[config.mk]
export PLATFORM = ihp-sg13g2
export DESIGN_NAME = clkdiv_ctrl_flat
export DESIGN_NICKNAME = d
export VERILOG_FILES = /design/src/rtl/clkdiv_ctrl_if.sv /design/src/rtl/clkdiv_ctrl.sv /design/src/flat_wrapper.sv
export SDC_FILE = /design/constraint.sdc
export NUM_CORES = 1
export LEC_CHECK = 0
export ABC_CLOCK_PERIOD_IN_PS = 1800
export BUFFER_PORTS_ARGS = -buffer_cell sg13g2_buf_4
export CORE_ASPECT_RATIO = 1.2
export CORE_MARGIN = 18
export CORE_UTILIZATION = 45
export CTS_BUF_LIST = sg13g2_buf_8
export DETAILED_ROUTE_END_ITERATION = 12
export GPL_TIMING_DRIVEN = 1
export PLACE_DENSITY = 0.66
export SETUP_SLACK_MARGIN = 0.1
export SLEW_MARGIN = 20
export SYNTH_ARGS = -nofsm -noshare
export SYNTH_HDL_FRONTEND = slang
export SYNTH_SLANG_ARGS = --single-unit
[constraint.sdc]
create_clock -name clk -period 1.8 [get_ports clk]
set_input_delay 0.27 -clock clk [delete_from_list [all_inputs] [get_ports clk]]
set_output_delay 0.27 -clock clk [all_outputs]
set_load 0.02 [all_outputs]
[src/rtl/clkdiv_ctrl_if.sv]
// Divisor configuration channel: valid/ready offer of a new divisor plus a reject strobe.
interface clkdiv_ctrl_if #(
    parameter int unsigned WIDTH = 16
);
    logic             cfg_valid;
    logic [WIDTH-1:0] cfg_div;
    logic             cfg_ready;
    logic             cfg_err;

    modport master (
        output cfg_valid,
        output cfg_div,
        input  cfg_ready,
        input  cfg_err
    );

    modport slave (
        input  cfg_valid,
        input  cfg_div,
        output cfg_ready,
        output cfg_err
    );
endinterface

[src/rtl/clkdiv_ctrl.sv]
// Mod-N clock divider for the PWM datapath; new divisors are applied only at period
// boundaries so clk_out never emits a runt phase. tick marks the first cycle of each period.
module clkdiv_ctrl #(
    parameter int unsigned WIDTH       = 16,
    parameter int unsigned DEFAULT_DIV = 10
) (
    input  logic             clk,
    input  logic             rst_n,
    input  logic             enable,
    clkdiv_ctrl_if.slave     cfg,
    output logic             clk_out,
    output logic             tick,
    output logic [WIDTH-1:0] div_active,
    output logic             pending
);

    typedef enum logic [1:0] {
        IDLE,
        RUN,
        PEND
    } state_t;

    state_t           state_q, state_d;
    logic [WIDTH-1:0] cnt_q, cnt_d;
    logic [WIDTH-1:0] div_q, div_d;
    logic [WIDTH-1:0] pend_q, pend_d;
    logic             err_q, err_d;

    logic             ready;
    logic             xfer;
    logic             div_ok;
    logic             wrap;

    assign ready  = (state_q != PEND);
    assign xfer   = cfg.cfg_valid && ready;
    assign div_ok = (cfg.cfg_div >= WIDTH'(2));
    assign wrap   = (cnt_q == (div_q - WIDTH'(1)));

    always_ff @(posedge clk or negedge rst_n) begin
        if (!rst_n) begin
            state_q <= IDLE;
            cnt_q   <= '0;
            div_q   <= WIDTH'(DEFAULT_DIV);
            pend_q  <= '0;
            err_q   <= 1'b0;
        end else begin
            state_q <= state_d;
            cnt_q   <= cnt_d;
            div_q   <= div_d;
            pend_q  <= pend_d;
            err_q   <= err_d;
        end
    end

    always_comb begin
        state_d = state_q;
        cnt_d   = cnt_q;
        div_d   = div_q;
        pend_d  = pend_q;
        err_d   = xfer && !div_ok;

        case (state_q)
            IDLE: begin
                cnt_d = '0;
                if (xfer && div_ok) div_d = cfg.cfg_div;
                if (enable) state_d = RUN;
            end
            RUN: begin
                if (!enable) begin
                    // Parking: an offer accepted on this same edge goes straight into force.
                    state_d = IDLE;
                    cnt_d   = '0;
                    if (xfer && div_ok) div_d = cfg.cfg_div;
                end else if (wrap) begin
                    cnt_d = '0;
                    if (xfer && div_ok) div_d = cfg.cfg_div;
                end else begin
                    cnt_d = cnt_q + WIDTH'(1);
                    if (xfer && div_ok) begin
                        pend_d  = cfg.cfg_div;
                        state_d = PEND;
                    end
                end
            end
            PEND: begin
                if (!enable) begin
                    state_d = IDLE;
                    cnt_d   = '0;
                    div_d   = pend_q;
                end else if (wrap) begin
                    state_d = RUN;
                    cnt_d   = '0;
                    div_d   = pend_q;
                end else begin
                    cnt_d = cnt_q + WIDTH'(1);
                end
            end
            default: begin
                state_d = IDLE;
                cnt_d   = '0;
            end
        endcase
    end

    assign clk_out       = (state_q != IDLE) && (cnt_q < (div_q >> 1));
    assign tick          = (state_q != IDLE) && (cnt_q == '0);
    assign pending       = (state_q == PEND);
    assign div_active    = div_q;
    assign cfg.cfg_ready = ready;
    assign cfg.cfg_err   = err_q;

endmodule

[src/flat_wrapper.sv]
// flat-port wrapper written by rule: the top's interface ports become plain ports
module clkdiv_ctrl_flat 
#(
    parameter int unsigned WIDTH       = 16,
    parameter int unsigned DEFAULT_DIV = 10
)
  (clk, rst_n, enable, clk_out, tick, div_active, pending, cfg_cfg_valid, cfg_cfg_div, cfg_cfg_ready, cfg_cfg_err);
  clkdiv_ctrl_if #(.WIDTH(WIDTH)) cfg_i ();
  input  logic clk;
  input  logic rst_n;
  input  logic enable;
  output logic clk_out;
  output logic tick;
  output logic [WIDTH-1:0] div_active;
  output logic pending;
  input wire logic [$bits(cfg_i.cfg_valid)-1:0] cfg_cfg_valid;
  input wire logic [$bits(cfg_i.cfg_div)-1:0] cfg_cfg_div;
  output wire logic [$bits(cfg_i.cfg_ready)-1:0] cfg_cfg_ready;
  output wire logic [$bits(cfg_i.cfg_err)-1:0] cfg_cfg_err;
  assign cfg_i.cfg_valid = cfg_cfg_valid;
  assign cfg_i.cfg_div = cfg_cfg_div;
  assign cfg_cfg_ready = cfg_i.cfg_ready;
  assign cfg_cfg_err = cfg_i.cfg_err;
  clkdiv_ctrl #(.WIDTH(WIDTH), .DEFAULT_DIV(DEFAULT_DIV)) u_core (.clk(clk), .rst_n(rst_n), .enable(enable), .cfg(cfg_i), .clk_out(clk_out), .tick(tick), .div_active(div_active), .pending(pending));
endmodule
# --- Yosys cells after proc, flatten, opt, wreduce, memory -nomap -nowiden ---
# Cells that the tools add are included.
op_classes:
  addsub: 2
  magnitude_cmp: 2
  eq_ne: 9
  mux: 16
  bitwise: 1
  reduce_logical: 14
ops:
  columns: ["cell", "n"]
  rows:
  - ["16-bit two-way mux", 8]
  - ["16-bit case mux with 3 select lines", 1]
  - ["16-bit by 1-bit adder with 16-bit output, second input constant", 1]
  - ["16-bit == test", 1]
  - ["16-bit by 2-bit >= comparator with 1-bit output, second input constant", 1]
  - ["16-bit logical NOT", 1]
  - ["16-bit by 15-bit < comparator with 1-bit output", 1]
  - ["16-bit by 1-bit subtractor with 16-bit output, second input constant", 1]
  - ["2-bit two-way mux", 6]
  - ["3-bit by 2-bit inequality test with 1-bit output, second input constant", 3]
  - ["4-bit AND reduction", 2]
  - ["2-bit case mux with 3 select lines", 1]
  - ["1-bit logical AND", 5]
  - ["2-bit inequality test, second input constant", 2]
  - ["3-bit inequality test, second input constant", 1]
  - ["3-bit AND reduction", 1]
  - ["3-bit nonzero test", 1]
  - ["2-bit by 1-bit == test with 1-bit output, second input constant", 1]
  - ["2-bit == test, second input constant", 1]
  - ["2-bit logical NOT", 1]
  - ["2-bit nonzero test", 1]
  - ["2-bit OR reduction", 1]
  - ["1-bit logical NOT", 1]
  - ["1-bit inverter", 1]
totals:
  ff_bits: 51
  inputBits: 20
  output_inout_bits: 21
  word_cells: 49

# --- Logic depth before layout (Yosys ltp) ---
# Gate-level depths: netlist of the first run.
depth:
  depth_word: 7
  depth_mapped: 10
  depth_no_buf: 7

# --- Worst setup path before layout of the first run ---
# OpenSTA, ideal clock, no wires.
synth_path:
  kind: "register to register"
  from: "reg u_core.div_q[5], in the netlist u_core.div_active[5]"
  to: "reg u_core.cnt_q[9]"
  setup_time_ns: 0.116
  arrival_time_ns: 1.749
  t_required_ns: 1.684
  setup_slack_ns: -0.065
  stages_incl_launch_ff: 11
  path_buffers: 3
  synth_period_minus_slack_ns: 1.865
  path_cell_list: "dfrbpq_1 > buf_8 > or4_1 > nor4_2 > mux2_1 > nor4_1 > a21oi_2 > a221oi_1 > buf_4 > buf_16 > and2_1"
synth_between:
  elab_chain_len: 5
synth_rtl:
  columns: ["element", "line_no", "source"]
  rows:
  - ["start, declared", "clkdiv_ctrl.sv:25", "logic [WIDTH-1:0] div_q, div_d;"]
  - ["start signal, assigned", "clkdiv_ctrl.sv:43", "div_q <= WIDTH'(DEFAULT_DIV);"]
  - ["start signal, assigned", "clkdiv_ctrl.sv:49", "div_q <= div_d;"]
  - ["16-bit by 1-bit subtractor with 16-bit output", "clkdiv_ctrl.sv:37", "assign wrap = (cnt_q == (div_q - WIDTH'(1)));"]
  - ["16-bit == test", "clkdiv_ctrl.sv:37", null]
  - ["16-bit two-way mux", "clkdiv_ctrl.sv:74, clkdiv_ctrl.sv:90", null]
  - ["16-bit two-way mux", "clkdiv_ctrl.sv:86", "if (!enable) begin"]
  - ["16-bit two-way mux", null, null]
  - ["named net u_core.cnt_d[9]", "clkdiv_ctrl.sv:24", "logic [WIDTH-1:0] cnt_q, cnt_d;"]
  - ["end signal, assigned", "clkdiv_ctrl.sv:48", "cnt_q <= cnt_d;"]
  - ["end, declared", "clkdiv_ctrl.sv:24", null]
# The timed path passes the listed nets, and every way through them passes these cells.
# A chain may end at the register's enable or synchronous reset.

# --- Worst setup path in the final report of the first run ---
layout_path:
  from: "reg u_core.div_q[7], in the netlist u_core.div_active[7]"
  to: "reg u_core.div_q[10], in the netlist u_core.div_active[10]"
layout_between:
  elab_chain_len: 4
  elab_cells_between_ends: 5
  cone_classes: "add/sub: 1; eq/ne: 3; reduce/logical: 1"
layout_rtl:
  columns: ["element", "line_no"]
  rows:
  - ["16-bit by 1-bit subtractor with 16-bit output *", "clkdiv_ctrl.sv:37"]
  - ["16-bit == test *", "clkdiv_ctrl.sv:37"]
  - ["3-bit by 2-bit inequality test with 1-bit output (no line)", null]
  - ["3-bit AND reduction (no line) *", null]
# Every way passes the cells marked *; elsewhere a longest branch is shown, timed or not.

==> summary.txt, run 1 <==
Routing
  • Vias per cell: 6.72
  • Pre-antenna DRT Iters: 5
  • Drt drc: 0
  • Drt wl/cell: 26.1 µm
  • Via count: 4,765
  • Number of routed nets with antenna violations: 0
  • Iter 0 DRT Violations: 349
  • Drt total wl: 18,500 µm

Critical path
  • Setup crit end kind: flop
  • Worst EP arrival: 1850 ps
  • CP Class: reg2reg
  • Crit path max fanout: 7
  • Worst Path Required: 1860 ps
  • Crit. Startpoint: u_core.div_active[7]
  • Critical Path Source Type: flop
  • Reg-to-Reg Start: u_core.div_active[7]

Final layout
  • Reg area: 2510 µm²
  • Multi-input logic area: 4810 µm²
  • Share of layout cells above drive strength 1: 22.4%
  • Area growth from synthesis to layout: 22.6%
  • Post-layout instance area: 9610 µm²
  • Nets: 724
  • Non-Filler Instances: 709
  • Most frequent cells in the layout: buf_1 (69), o21ai_1 (57), buf_4 (49)
  • Fill cells: 976
  • Most common cell after layout, fill and taps aside: buf_1
  • ANT cells: 0

STA
  • Pins Over Slew Limit: 0
  • Hold slack final: 269 ps
  • Fin Clk Skew: 7.69 ps
  • Peak Freq: 558 MHz
  • Final Hold Fails: 0
  • Relative slew slack: 89.8%
  • Final Critical Period: 1790 ps
  • Final period utilization: 99.5%
  • RSZ-0062 raised after global routing: yes
  • Count of final setup violators: 0
  • Pins over their fanout limit: 0
  • Worst-margin pin slew: 255 ps

Synth
  • Yosys reg bits: 51
  • Mapped Nets: 617
  • Cell variety after synth: 36
  • Synth Cell Area: 7840 µm²
  • Primary FF master, synth: dfrbpq_1
  • Sequential fraction of the synthesis area: 31.9%
  • Avg Cell Area, Syn: 13.1 µm²
  • Syn Inst Count: 597
  • Yosys warnings: 1

Power and ir drop
  • Total power: 5190 µW
  • Internal power: 3430 µW
  • Power Dens Cells: 540 nW/µm²
  • Clock share of power: 13.4%
  • Peak supply drop: 0.00731 V
  • Sequential share of power: 39.7%
  • Net Sw Frac: 33.8%
  • P_sw: 1760 µW
  • Comb power frac: 46.9%
  • Leak: 0.532 µW

GRT
  • GRT Util Overall: 8.62%
  • Vias in the first global route: 4,489
  • Pin count of the biggest net entering global routing: 9
  • First-pass GRT wire length: 28,700 µm
  • Initial antenna violation count: 0
  • Total grt overflow: 0

Floorplan
  • Top-Level Pins: 41
  • Die height: 181 µm
  • Row count: 38
  • Die ar.: 28,300 µm²
  • Well Taps: 0
  • Die X: 156 µm
  • Initial Util: 45.5%
  • Core area: 17,200 µm²

Clock tree
  • Hold-fix buffers, CTS: 0
  • Root Buffer: buf_8
  • Htree depth: 3
  • Worst-Skew Late Latency: 180 ps
  • CTS tree: built
  • Num CTS Buffers: 9
  • Clk sinks: 51
  • Clock buffer depth: 2
  • Clock Pin Slew Worst Setup and Hold Paths: 30 ps

Outcome
  • Outcome: complete, no violations

Place
  • Placed cell area: 8580 µm²
  • Inst Count DP: 666
  • Post-DP HPWL: 13,700 µm
  • Gp weighted congestion: 0.515
  • Port bufs: 40

Worst hold path
  • Hold Path Origin: cfg_cfg_valid
  • HP Class: in2reg

Flow run
  • Max-cap violations: 0
[stage by stage]
step	TNS [ps]	setup slack [ps]	util (%)
after global placement	0	41.2	49.8
after CTS	-67.4	-67.4	52.8
after detailed placement	0	23.8	49.8
after global routing	-2360	-115	55.7
after floorplan	-220	-22.1	-
final	0	9.05	55.7
[critical path, stage by stage (launching register included)]
cell      delay [ps]
dfrbpq_2         200
or4_1            240
buf_2            100
nor4_2           190
nand3_1          120
mux2_2           190
a21o_2           220
buf_8            120
buf_1             70
nor4_2           140
nor4_2            60
[worst paths after layout]
kind / end / slack [ps] / cells after the start
worst max register to register: u_core.div_active[10] / 9 / 10
worst max-delay path: u_core.div_active[10] / 9 / 10
max in group asynchronous: u_core.cnt_q[11] / 920 / 3
worst min-delay path: u_core.cfg.cfg_err / 270 / 2
worst min register to register: u_core.div_active[8] / 340 / 2
min in group asynchronous: u_core.cfg.cfg_err / 290 / 1
[per-layer routing]
| metal | part of all wire [%] | vias to the layer above | global-route usage [%] | wire [µm] |
|---|---|---|---|---|
| Metal1 | - | 2350 | - | - |
| Metal2 | 53 | 2206 | 22.5 | 9840 |
| Metal3 | 41 | 207 | 12.7 | 7590 |
| Metal4 | 5.5 | 2 | 0.330 | 1020 |
| Metal5 | 0.16 | - | 0 | 30 |
[power groups by stage]
stage	combinational, µW	clock (µW)	sequential [µW]
finish	2430	698	2060
global route	2620	759	2080
CTS	2110	713	2060
detailed placement	1870	0	2080
global placement	1850	0	2060
floorplan	1360	0	2070
[layout make-up]
type	instances	area share, %
timing repair buffer	161	19.2
clock buffer	9	2.21
sequential	51	26.2
inverter	33	1.89
clock inverter	7	0.397
multi-input combinational	448	50.1
[repair_timing]
item                       CTS  global route
gates resized for setup     42            48
setup endpoints to repair   34            50
gates cloned                 0             0
pin swaps                   21            61
setup buffers               11            16
hold endpoints to repair     0             0
[cells in the mapped netlist, drive strengths merged (2+ instances only)]
master	instances	area share, %
nor3	36	4.4
mux2	8	1.9
nand4	22	3.1
xor2	14	2.6
nor2b	26	3.0
o21ai	57	6.6
or2	3	0.35
a22oi	5	0.69
dfrbpq	51	32
nand2b	27	3.3
nand3b	2	0.32
inv	33	2.3
nor4	41	6.3
and3	2	0.32
a221oi	8	1.5
nand2	38	3.6
xnor2	15	2.8
and2	19	2.2
and4	7	1.3
nand3	42	4.9
a21oi	39	4.7
buf	65	8.3
a21o	2	0.32
nor2	31	2.9
or3	3	0.49
[registers in the layout (all words and copies together) (netlist names)]
signal and cells:
u_core.div_active 16, u_core.cfg.cfg_err 1, u_core.pend_q 16, u_core.cnt_q 16
u_core.state_q 2
[cell families after synthesis]
group,synth area share (%)
AND/OR/NAND/NOR,36.5
AO/OA/AOI/OAI,13.8
buffers and inverters,10.6
flip-flops,31.9
XOR/XNOR,5.37
multiplexers,1.88
Note: power is estimated with default switching activity, not from simulation.
==> inputs of run 2 (changes only) <==
--- a/config.mk
+++ b/config.mk
@@ -10,7 +10,6 @@
 export CORE_ASPECT_RATIO = 1.2
 export CORE_MARGIN = 18
 export CORE_UTILIZATION = 45
-export CTS_BUF_LIST = sg13g2_buf_8
 export DETAILED_ROUTE_END_ITERATION = 12
 export GPL_TIMING_DRIVEN = 1
 export PLACE_DENSITY = 0.66
==> run 2 against run 1 <==
Routed wire length fell by 0.40%. Register-to-register slack is essentially flat. Clock skew is 1.7 ps lower. Clock-buffer cell count rose by 2. Combinational power hardly changed. Design area barely moved. Utilization barely moved. Sequential share of layout area about the same. First-iteration DRC count is 10% higher.
==> summary.txt, run 2 (same netlist as run 1, synthesis figures left out) <==
STA
  • Fin Clk Skew: 6.01 ps (was 7.69 ps)
  • RSZ-0062 raised after global routing: yes (unchanged)
  • Peak Freq: 561 MHz (was 558 MHz)
  • Relative slew slack: 89.8% (about the same)
  • Pins Over Slew Limit: 0 (unchanged)
  • Pins over their fanout limit: 0 (unchanged)
  • Final period utilization: 99.0% (was 99.5%)
  • Hold slack final: 269 ps (about the same)
  • Worst-margin pin slew: 255 ps (about the same)
  • Count of final setup violators: 0 (unchanged)
  • Final Hold Fails: 0 (unchanged)
  • Final Critical Period: 1780 ps (was 1790 ps)

Floorplan
  • Well Taps: 0 (unchanged)
  • Core area: 17,200 µm² (unchanged)
  • Die ar.: 28,300 µm² (unchanged)
  • Top-Level Pins: 41 (unchanged)
  • Initial Util: 45.5% (unchanged)
  • Row count: 38 (unchanged)
  • Die height: 181 µm (unchanged)
  • Die X: 156 µm (unchanged)

Critical path
  • Top cell by count, worst path: nor4_2 (unchanged)
  • Crit path max fanout: 7 (unchanged)
  • Reg2Reg Depth: 10 (unchanged)
  • Worst EP arrival: 1840 ps (was 1850 ps)
  • Crit-path cells: or4_1 > buf_2 > nor4_2 > nand3_1 > mux2_2 > a21o_2 > buf_8 > buf_1 > nor4_2 > nor4_2 (unchanged)
  • Worst Path Required: 1860 ps (about the same)
  • Max stage delay on crit path: 230 ps (was 240 ps)
  • Critical path's slowest cell: or4_1 (unchanged)
  • CP Class: reg2reg (unchanged)
  • Critical Path Source Type: flop (unchanged)
  • Setup crit end kind: flop (unchanged)

Clock tree
  • Num CTS Buffers: 9 (unchanged)
  • CTS tree: built (unchanged)
  • Htree depth: 3 (unchanged)
  • Worst-Skew Late Latency: 180 ps (about the same)
  • Clock buffer depth: 2 (unchanged)
  • Root Buffer: buf_8 (unchanged)
  • Hold-fix buffers, CTS: 0 (unchanged)
  • Clk sinks: 51 (unchanged)
  • Clock Pin Slew Worst Setup and Hold Paths: 30 ps (about the same)

Outcome
  • Outcome: complete, no violations (unchanged)

Final layout
  • Share of layout cells above drive strength 1: 22.4% (unchanged)
  • ANT cells: 0 (unchanged)
  • Most common cell after layout, fill and taps aside: buf_1 (unchanged)
  • Nets: 724 (unchanged)
  • Most frequent cells in the layout: buf_1 (71), o21ai_1 (57), buf_4 (49) (was buf_1 (69), o21ai_1 (57), buf_4 (49))
  • Non-Filler Instances: 709 (unchanged)
  • Area growth from synthesis to layout: 22.6% (about the same)

GRT
  • First-pass GRT wire length: 28,700 µm (about the same)
  • GRT Util Overall: 8.60% (was 8.62%)
  • Initial antenna violation count: 0 (unchanged)
  • Pin count of the biggest net entering global routing: 9 (unchanged)
  • Vias in the first global route: 4,482 (was 4,489)
  • Total grt overflow: 0 (unchanged)

Place
  • Inst Count DP: 666 (unchanged)
  • Gp weighted congestion: 0.515 (unchanged)
  • Port bufs: 40 (unchanged)
  • Post-DP HPWL: 13,700 µm (unchanged)

Worst hold path
  • HP Class: in2reg (unchanged)
  • Worst Hold Depth: 2 (unchanged)

Routing
  • Pre-antenna DRT Iters: 5 (unchanged)
  • Drt wl/cell: 26.0 µm (was 26.1 µm)
  • Vias per cell: 6.74 (was 6.72)
  • Drt drc: 0 (unchanged)
  • Number of routed nets with antenna violations: 0 (unchanged)
  • Via count: 4,778 (was 4,765)
  • Drt total wl: 18,400 µm (was 18,500 µm)
  • Iter 0 DRT Violations: 384 (was 349)

Power and ir drop
  • Total power: 5190 µW (about the same)
  • Peak supply drop: 0.00732 V (was 0.00731 V)
  • Net Sw Frac: 33.7% (was 33.8%)
  • Comb power frac: 46.7% (was 46.9%)
  • P_sw: 1750 µW (was 1760 µW)
  • Clock share of power: 13.6% (was 13.4%)
  • Internal power: 3440 µW (was 3430 µW)
  • Sequential share of power: 39.7% (about the same)
  • Leak: 0.532 µW (about the same)
  • Power Dens Cells: 540 nW/µm² (about the same)

Flow run
  • Max-cap violations: 0 (unchanged)
## run 2: metal layers
metal / track usage (%) / wire [µm] / part of all wire, % / vias up
Metal4: 0.330 / 977 / 5.3 / 2
Metal2: 22.4 / 9800 / 53 / 2233
Metal5: 0 / 1 / 0.0054 / -
Metal1: - / - / - / 2351
Metal3: 12.7 / 7630 / 41 / 192
## run 2: power groups by stage
stage / Sequential [µW] / Clock, µW / Combinational (µW)
2_1_floorplan: 2070 / 0 / 1360
3_3_place_gp: 2060 / 0 / 1850
3_5_place_dp: 2080 / 0 / 1870
4_1_cts: 2060 / 721 / 2110
5_1_grt: 2080 / 767 / 2620
6_report: 2060 / 707 / 2430
## run 2: repair_timing
item,CTS,global route
setup buffers,11,16
pin swaps,21,61
resized for setup,42,48
endpoints found under the setup margin,34,50
## run 2: stage by stage
step / cell area (µm²) / setup WS (ps) / utilization [%] / setup TNS (ps)
after CTS: 9110 / -67.4 / 52.8 / -67.4
final: 9610 / 18.2 / 55.8 / 0
after detailed placement: 8580 / 23.8 / 49.8 / 0
after global placement: 8580 / 41.2 / 49.8 / 0
after floorplan: 7850 / -22.1 / - / -220
after global routing: 9610 / -115 / 55.8 / -2360
## run 2: layout make-up
type	count	area (µm²)
clock buffers	11	227
clock inverters	5	27.2
fillers	973	7630
inverters	33	181
multi-input cells	448	4810
flip-flops and latches	51	2510
repair buffers	161	1850
## run 2: critical path, delay by kind of cell, from the launching register on
| family | cells | cell delay [ps] |
|---|---|---|
| flops | 1 | 200 |
| mux | 1 | 190 |
| compound gates | 1 | 220 |
| buf+inv | 3 | 290 |
| simple gates | 5 | 740 |
## run 2: final timing paths
check	start	end	slack (ps)
max in group asynchronous	rst_n	u_core.cnt_q[11]	920
max	u_core.div_active[7]	u_core.div_active[10]	20
max reg2reg	u_core.div_active[7]	u_core.div_active[10]	20
min reg2reg	u_core.div_active[8]	u_core.div_active[8]	340
min	cfg_cfg_valid	u_core.cfg.cfg_err	270
min in group asynchronous	rst_n	u_core.cfg.cfg_err	290
==> inputs of run 3 (changes only) <==
--- a/config.mk
+++ b/config.mk
@@ -13,6 +13,8 @@
 export DETAILED_ROUTE_END_ITERATION = 12
 export GPL_TIMING_DRIVEN = 1
 export PLACE_DENSITY = 0.66
+export RECOVER_POWER = 100
+export REMOVE_ABC_BUFFERS = 1
 export SETUP_SLACK_MARGIN = 0.1
 export SLEW_MARGIN = 20
 export SYNTH_ARGS = -nofsm -noshare
==> run 3 against run 2 <==
Clock-buffer cell count is 2 lower. Critical endpoint is now u_core.cnt_q[0]. Cell count up 2.5%. Worst hold slack got worse by 7.8 ps. Flip-flop and latch count stayed put. The run now ends with negative setup slack unresolved. Critical path depth down 2. Clock power decreased by 1%. Non-clock buffer count grew 20. Worst setup slack worse by 51 ps.
==> summary.txt, run 3 (same netlist as run 1, synthesis figures left out) <==
Clock tree
  • Clock buffer depth: 2 (unchanged)
  • Num CTS Buffers: 9 (unchanged)
  • CTS tree: built (unchanged)
  • Worst-Skew Late Latency: 180 ps (about the same)
  • Root Buffer: buf_8 (unchanged)
  • Clock Pin Slew Worst Setup and Hold Paths: 30 ps (about the same)
  • Htree depth: 3 (unchanged)
  • Clk sinks: 51 (unchanged)

Outcome
  • Outcome: complete, but fails checks (was complete, no violations)
  • Failing checks: negative setup slack

Power and ir drop
  • Comb power frac: 50.8% (was 46.7%)
  • Sequential share of power: 36.7% (was 39.7%)
  • Clock share of power: 12.5% (was 13.6%)
  • Net Sw Frac: 33.3% (was 33.7%)
  • Peak supply drop: 0.00526 V (was 0.00732 V)
  • Leak: 0.518 µW (was 0.532 µW)
  • Total power: 5610 µW (was 5190 µW)
  • Internal power: 3740 µW (was 3440 µW)
  • Power Dens Cells: 559 nW/µm² (was 540 nW/µm²)
  • P_sw: 1870 µW (was 1750 µW)

Final layout
  • Most frequent cells in the layout: buf_1 (90), o21ai_1 (57), dfrbpq_1 (47) (was buf_1 (71), o21ai_1 (57), buf_4 (49))
  • ANT cells: 0 (unchanged)
  • Area growth from synthesis to layout: 27.9% (was 22.6%)
  • Share of layout cells above drive strength 1: 22.0% (was 22.4%)
  • Most common cell after layout, fill and taps aside: buf_1 (unchanged)
  • Post-layout instance area: 10,000 µm² (was 9610 µm²)
  • Nets: 744 (was 724)

STA
  • Relative slew slack: 88.8% (was 89.8%)
  • Final period utilization: 102% (was 99.0%)
  • Count of final setup violators: 16 (was 0)
  • Peak Freq: 546 MHz (was 561 MHz)
  • Final Hold Fails: 0 (unchanged)
  • Fin Setup TNS: -274 ps (was 0 ps)
  • Worst-margin pin slew: 282 ps (was 255 ps)
  • Pins over their fanout limit: 0 (unchanged)
  • Hold slack final: 261 ps (was 269 ps)
  • Final Critical Period: 1830 ps (was 1780 ps)
  • Final setup margin: -33.1 ps (was 18.2 ps)
  • Fin Clk Skew: 6.67 ps (was 6.01 ps)
  • RSZ-0062 raised after global routing: yes (unchanged)
  • Pins Over Slew Limit: 0 (unchanged)

Floorplan
  • Die height: 181 µm (unchanged)
  • Die ar.: 28,300 µm² (unchanged)
  • Row count: 38 (unchanged)
  • Well Taps: 0 (unchanged)
  • Top-Level Pins: 41 (unchanged)
  • Initial Util: 45.5% (unchanged)
  • Die X: 156 µm (unchanged)
  • Core area: 17,200 µm² (unchanged)

Routing
  • Pre-antenna DRT Iters: 5 (unchanged)
  • Drt total wl: 19,200 µm (was 18,400 µm)
  • Wire length on Metal3: 7520 µm (was 7630 µm)
  • Vias per cell: 6.70 (was 6.74)
  • Drt wl/cell: 26.4 µm (was 26.0 µm)
  • Number of routed nets with antenna violations: 0 (unchanged)
  • Iter 0 DRT Violations: 390 (was 384)
  • Wire length on Metal4: 1400 µm (was 977 µm)
  • Metal2 Wirelength: 10,300 µm (was 9800 µm)
  • Via count: 4,870 (was 4,778)
  • Drt drc: 0 (unchanged)

Critical path
  • CP Class: reg2reg (unchanged)
  • Worst Path Required: 1860 ps (about the same)
  • Critical Path Source Type: flop (unchanged)
  • Worst EP arrival: 1890 ps (was 1840 ps)
  • Crit path max fanout: 8 (was 7)
  • Top cell by count, worst path: nor4_2 (unchanged)
  • Max stage delay on crit path: 270 ps (was 230 ps)
  • Reg2Reg Setup Slack: -30 ps (was 20 ps)
  • Crit-path cells: or4_1 > nor4_2 > mux2_1 > nor4_2 > a21oi_2 > a221oi_1 > buf_2 > nor2b_1 (was or4_1 > buf_2 > nor4_2 > nand3_1 > mux2_2 > a21o_2 > buf_8 > buf_1 > nor4_2 > nor4_2)
  • Critical path's slowest cell: a221oi_1 (was or4_1)
  • Setup crit end kind: flop (unchanged)

Flow run
  • Max-cap violations: 0 (unchanged)

Place
  • Port bufs: 40 (unchanged)
  • Gp weighted congestion: 0.465 (was 0.515)
  • Placed cell area: 8610 µm² (was 8580 µm²)
  • Post-DP HPWL: 13,800 µm (was 13,700 µm)

GRT
  • First-pass GRT wire length: 28,300 µm (was 28,700 µm)
  • Busiest grt layer: Metal2 (unchanged)
  • GRT Metal4 Usage: 0.393% (was 0.330%)
  • GRT Util Overall: 8.56% (was 8.60%)
  • Metal2 usage: 22.6% (was 22.4%)
  • Total grt overflow: 0 (unchanged)
  • Vias in the first global route: 4,467 (was 4,482)
  • Pin count of the biggest net entering global routing: 9 (unchanged)
  • Initial antenna violation count: 0 (unchanged)
  • Global routing usage on Metal3: 12.3% (was 12.7%)

Worst hold path
  • HP Class: in2reg (unchanged)
## run 3: changes by cell type in the layout (fill, tap and decap cells not counted), sizes merged
cell  before  now
buf      172  190
## run 3: cell type report
type,instances,area (µm²)
clock buffer,9,212
clock inverter,5,27.2
fill,931,7210
inverter,33,185
multi-input combinational,448,4840
sequential,51,2510
timing repair buffer,181,2250
## run 3: power groups by stage
stage,Sequential [µW],Combinational [µW],Clock [µW]
after floorplan,2120,1050,0
after global placement,2060,1880,0
after detailed placement,2070,1910,0
after CTS,2060,2380,706
after global routing,2080,3040,757
final,2060,2850,699
## run 3: layer usage
layer,part of all wire [%],up-vias
Metal5,0.18,-
Metal3,39,230
Metal4,7.3,6
Metal2,53,2246
Metal1,-,2388
## run 3: worst paths after layout
path	startpoint	to	cells past startpoint
setup / recovery	u_core.div_active[5]	u_core.cnt_q[0]	8
max in group asynchronous	rst_n	u_core.pend_q[2]	3
min in group asynchronous	rst_n	u_core.cnt_q[3]	1
setup reg to reg	u_core.div_active[5]	u_core.cnt_q[0]	8
hold reg to reg	u_core.cnt_q[0]	u_core.cnt_q[0]	1
hold / removal	cfg_cfg_valid	u_core.cfg.cfg_err	2
## run 3: stage by stage
step	std cells	setup slack [ps]	utilization, %
final	727	-33.1	58.2
after floorplan	532	-365	-
after global routing	727	-116	58.2
after CTS	698	-3.11	54.3
after global placement	673	34.5	50.0
after detailed placement	673	-68.8	50.0
## run 3: repair_timing
item | 4_1_cts | 5_1_grt
hold endpoints to repair | 0 | 0
gates resized for setup | 59 | 76
pin swaps | 46 | 60
setup endpoints to repair | 42 | 51
hold buffers | 0 | 0
setup buffers | 11 | 29
## run 3: worst max-delay path: cells and delay by family (launching register included)
family	cells	cell delay (ps)
muxes	1	220
AOI/OAI and AO/OA	2	380
buffers and inverters	1	200
and+or+nand+nor	4	730
DFF	1	180
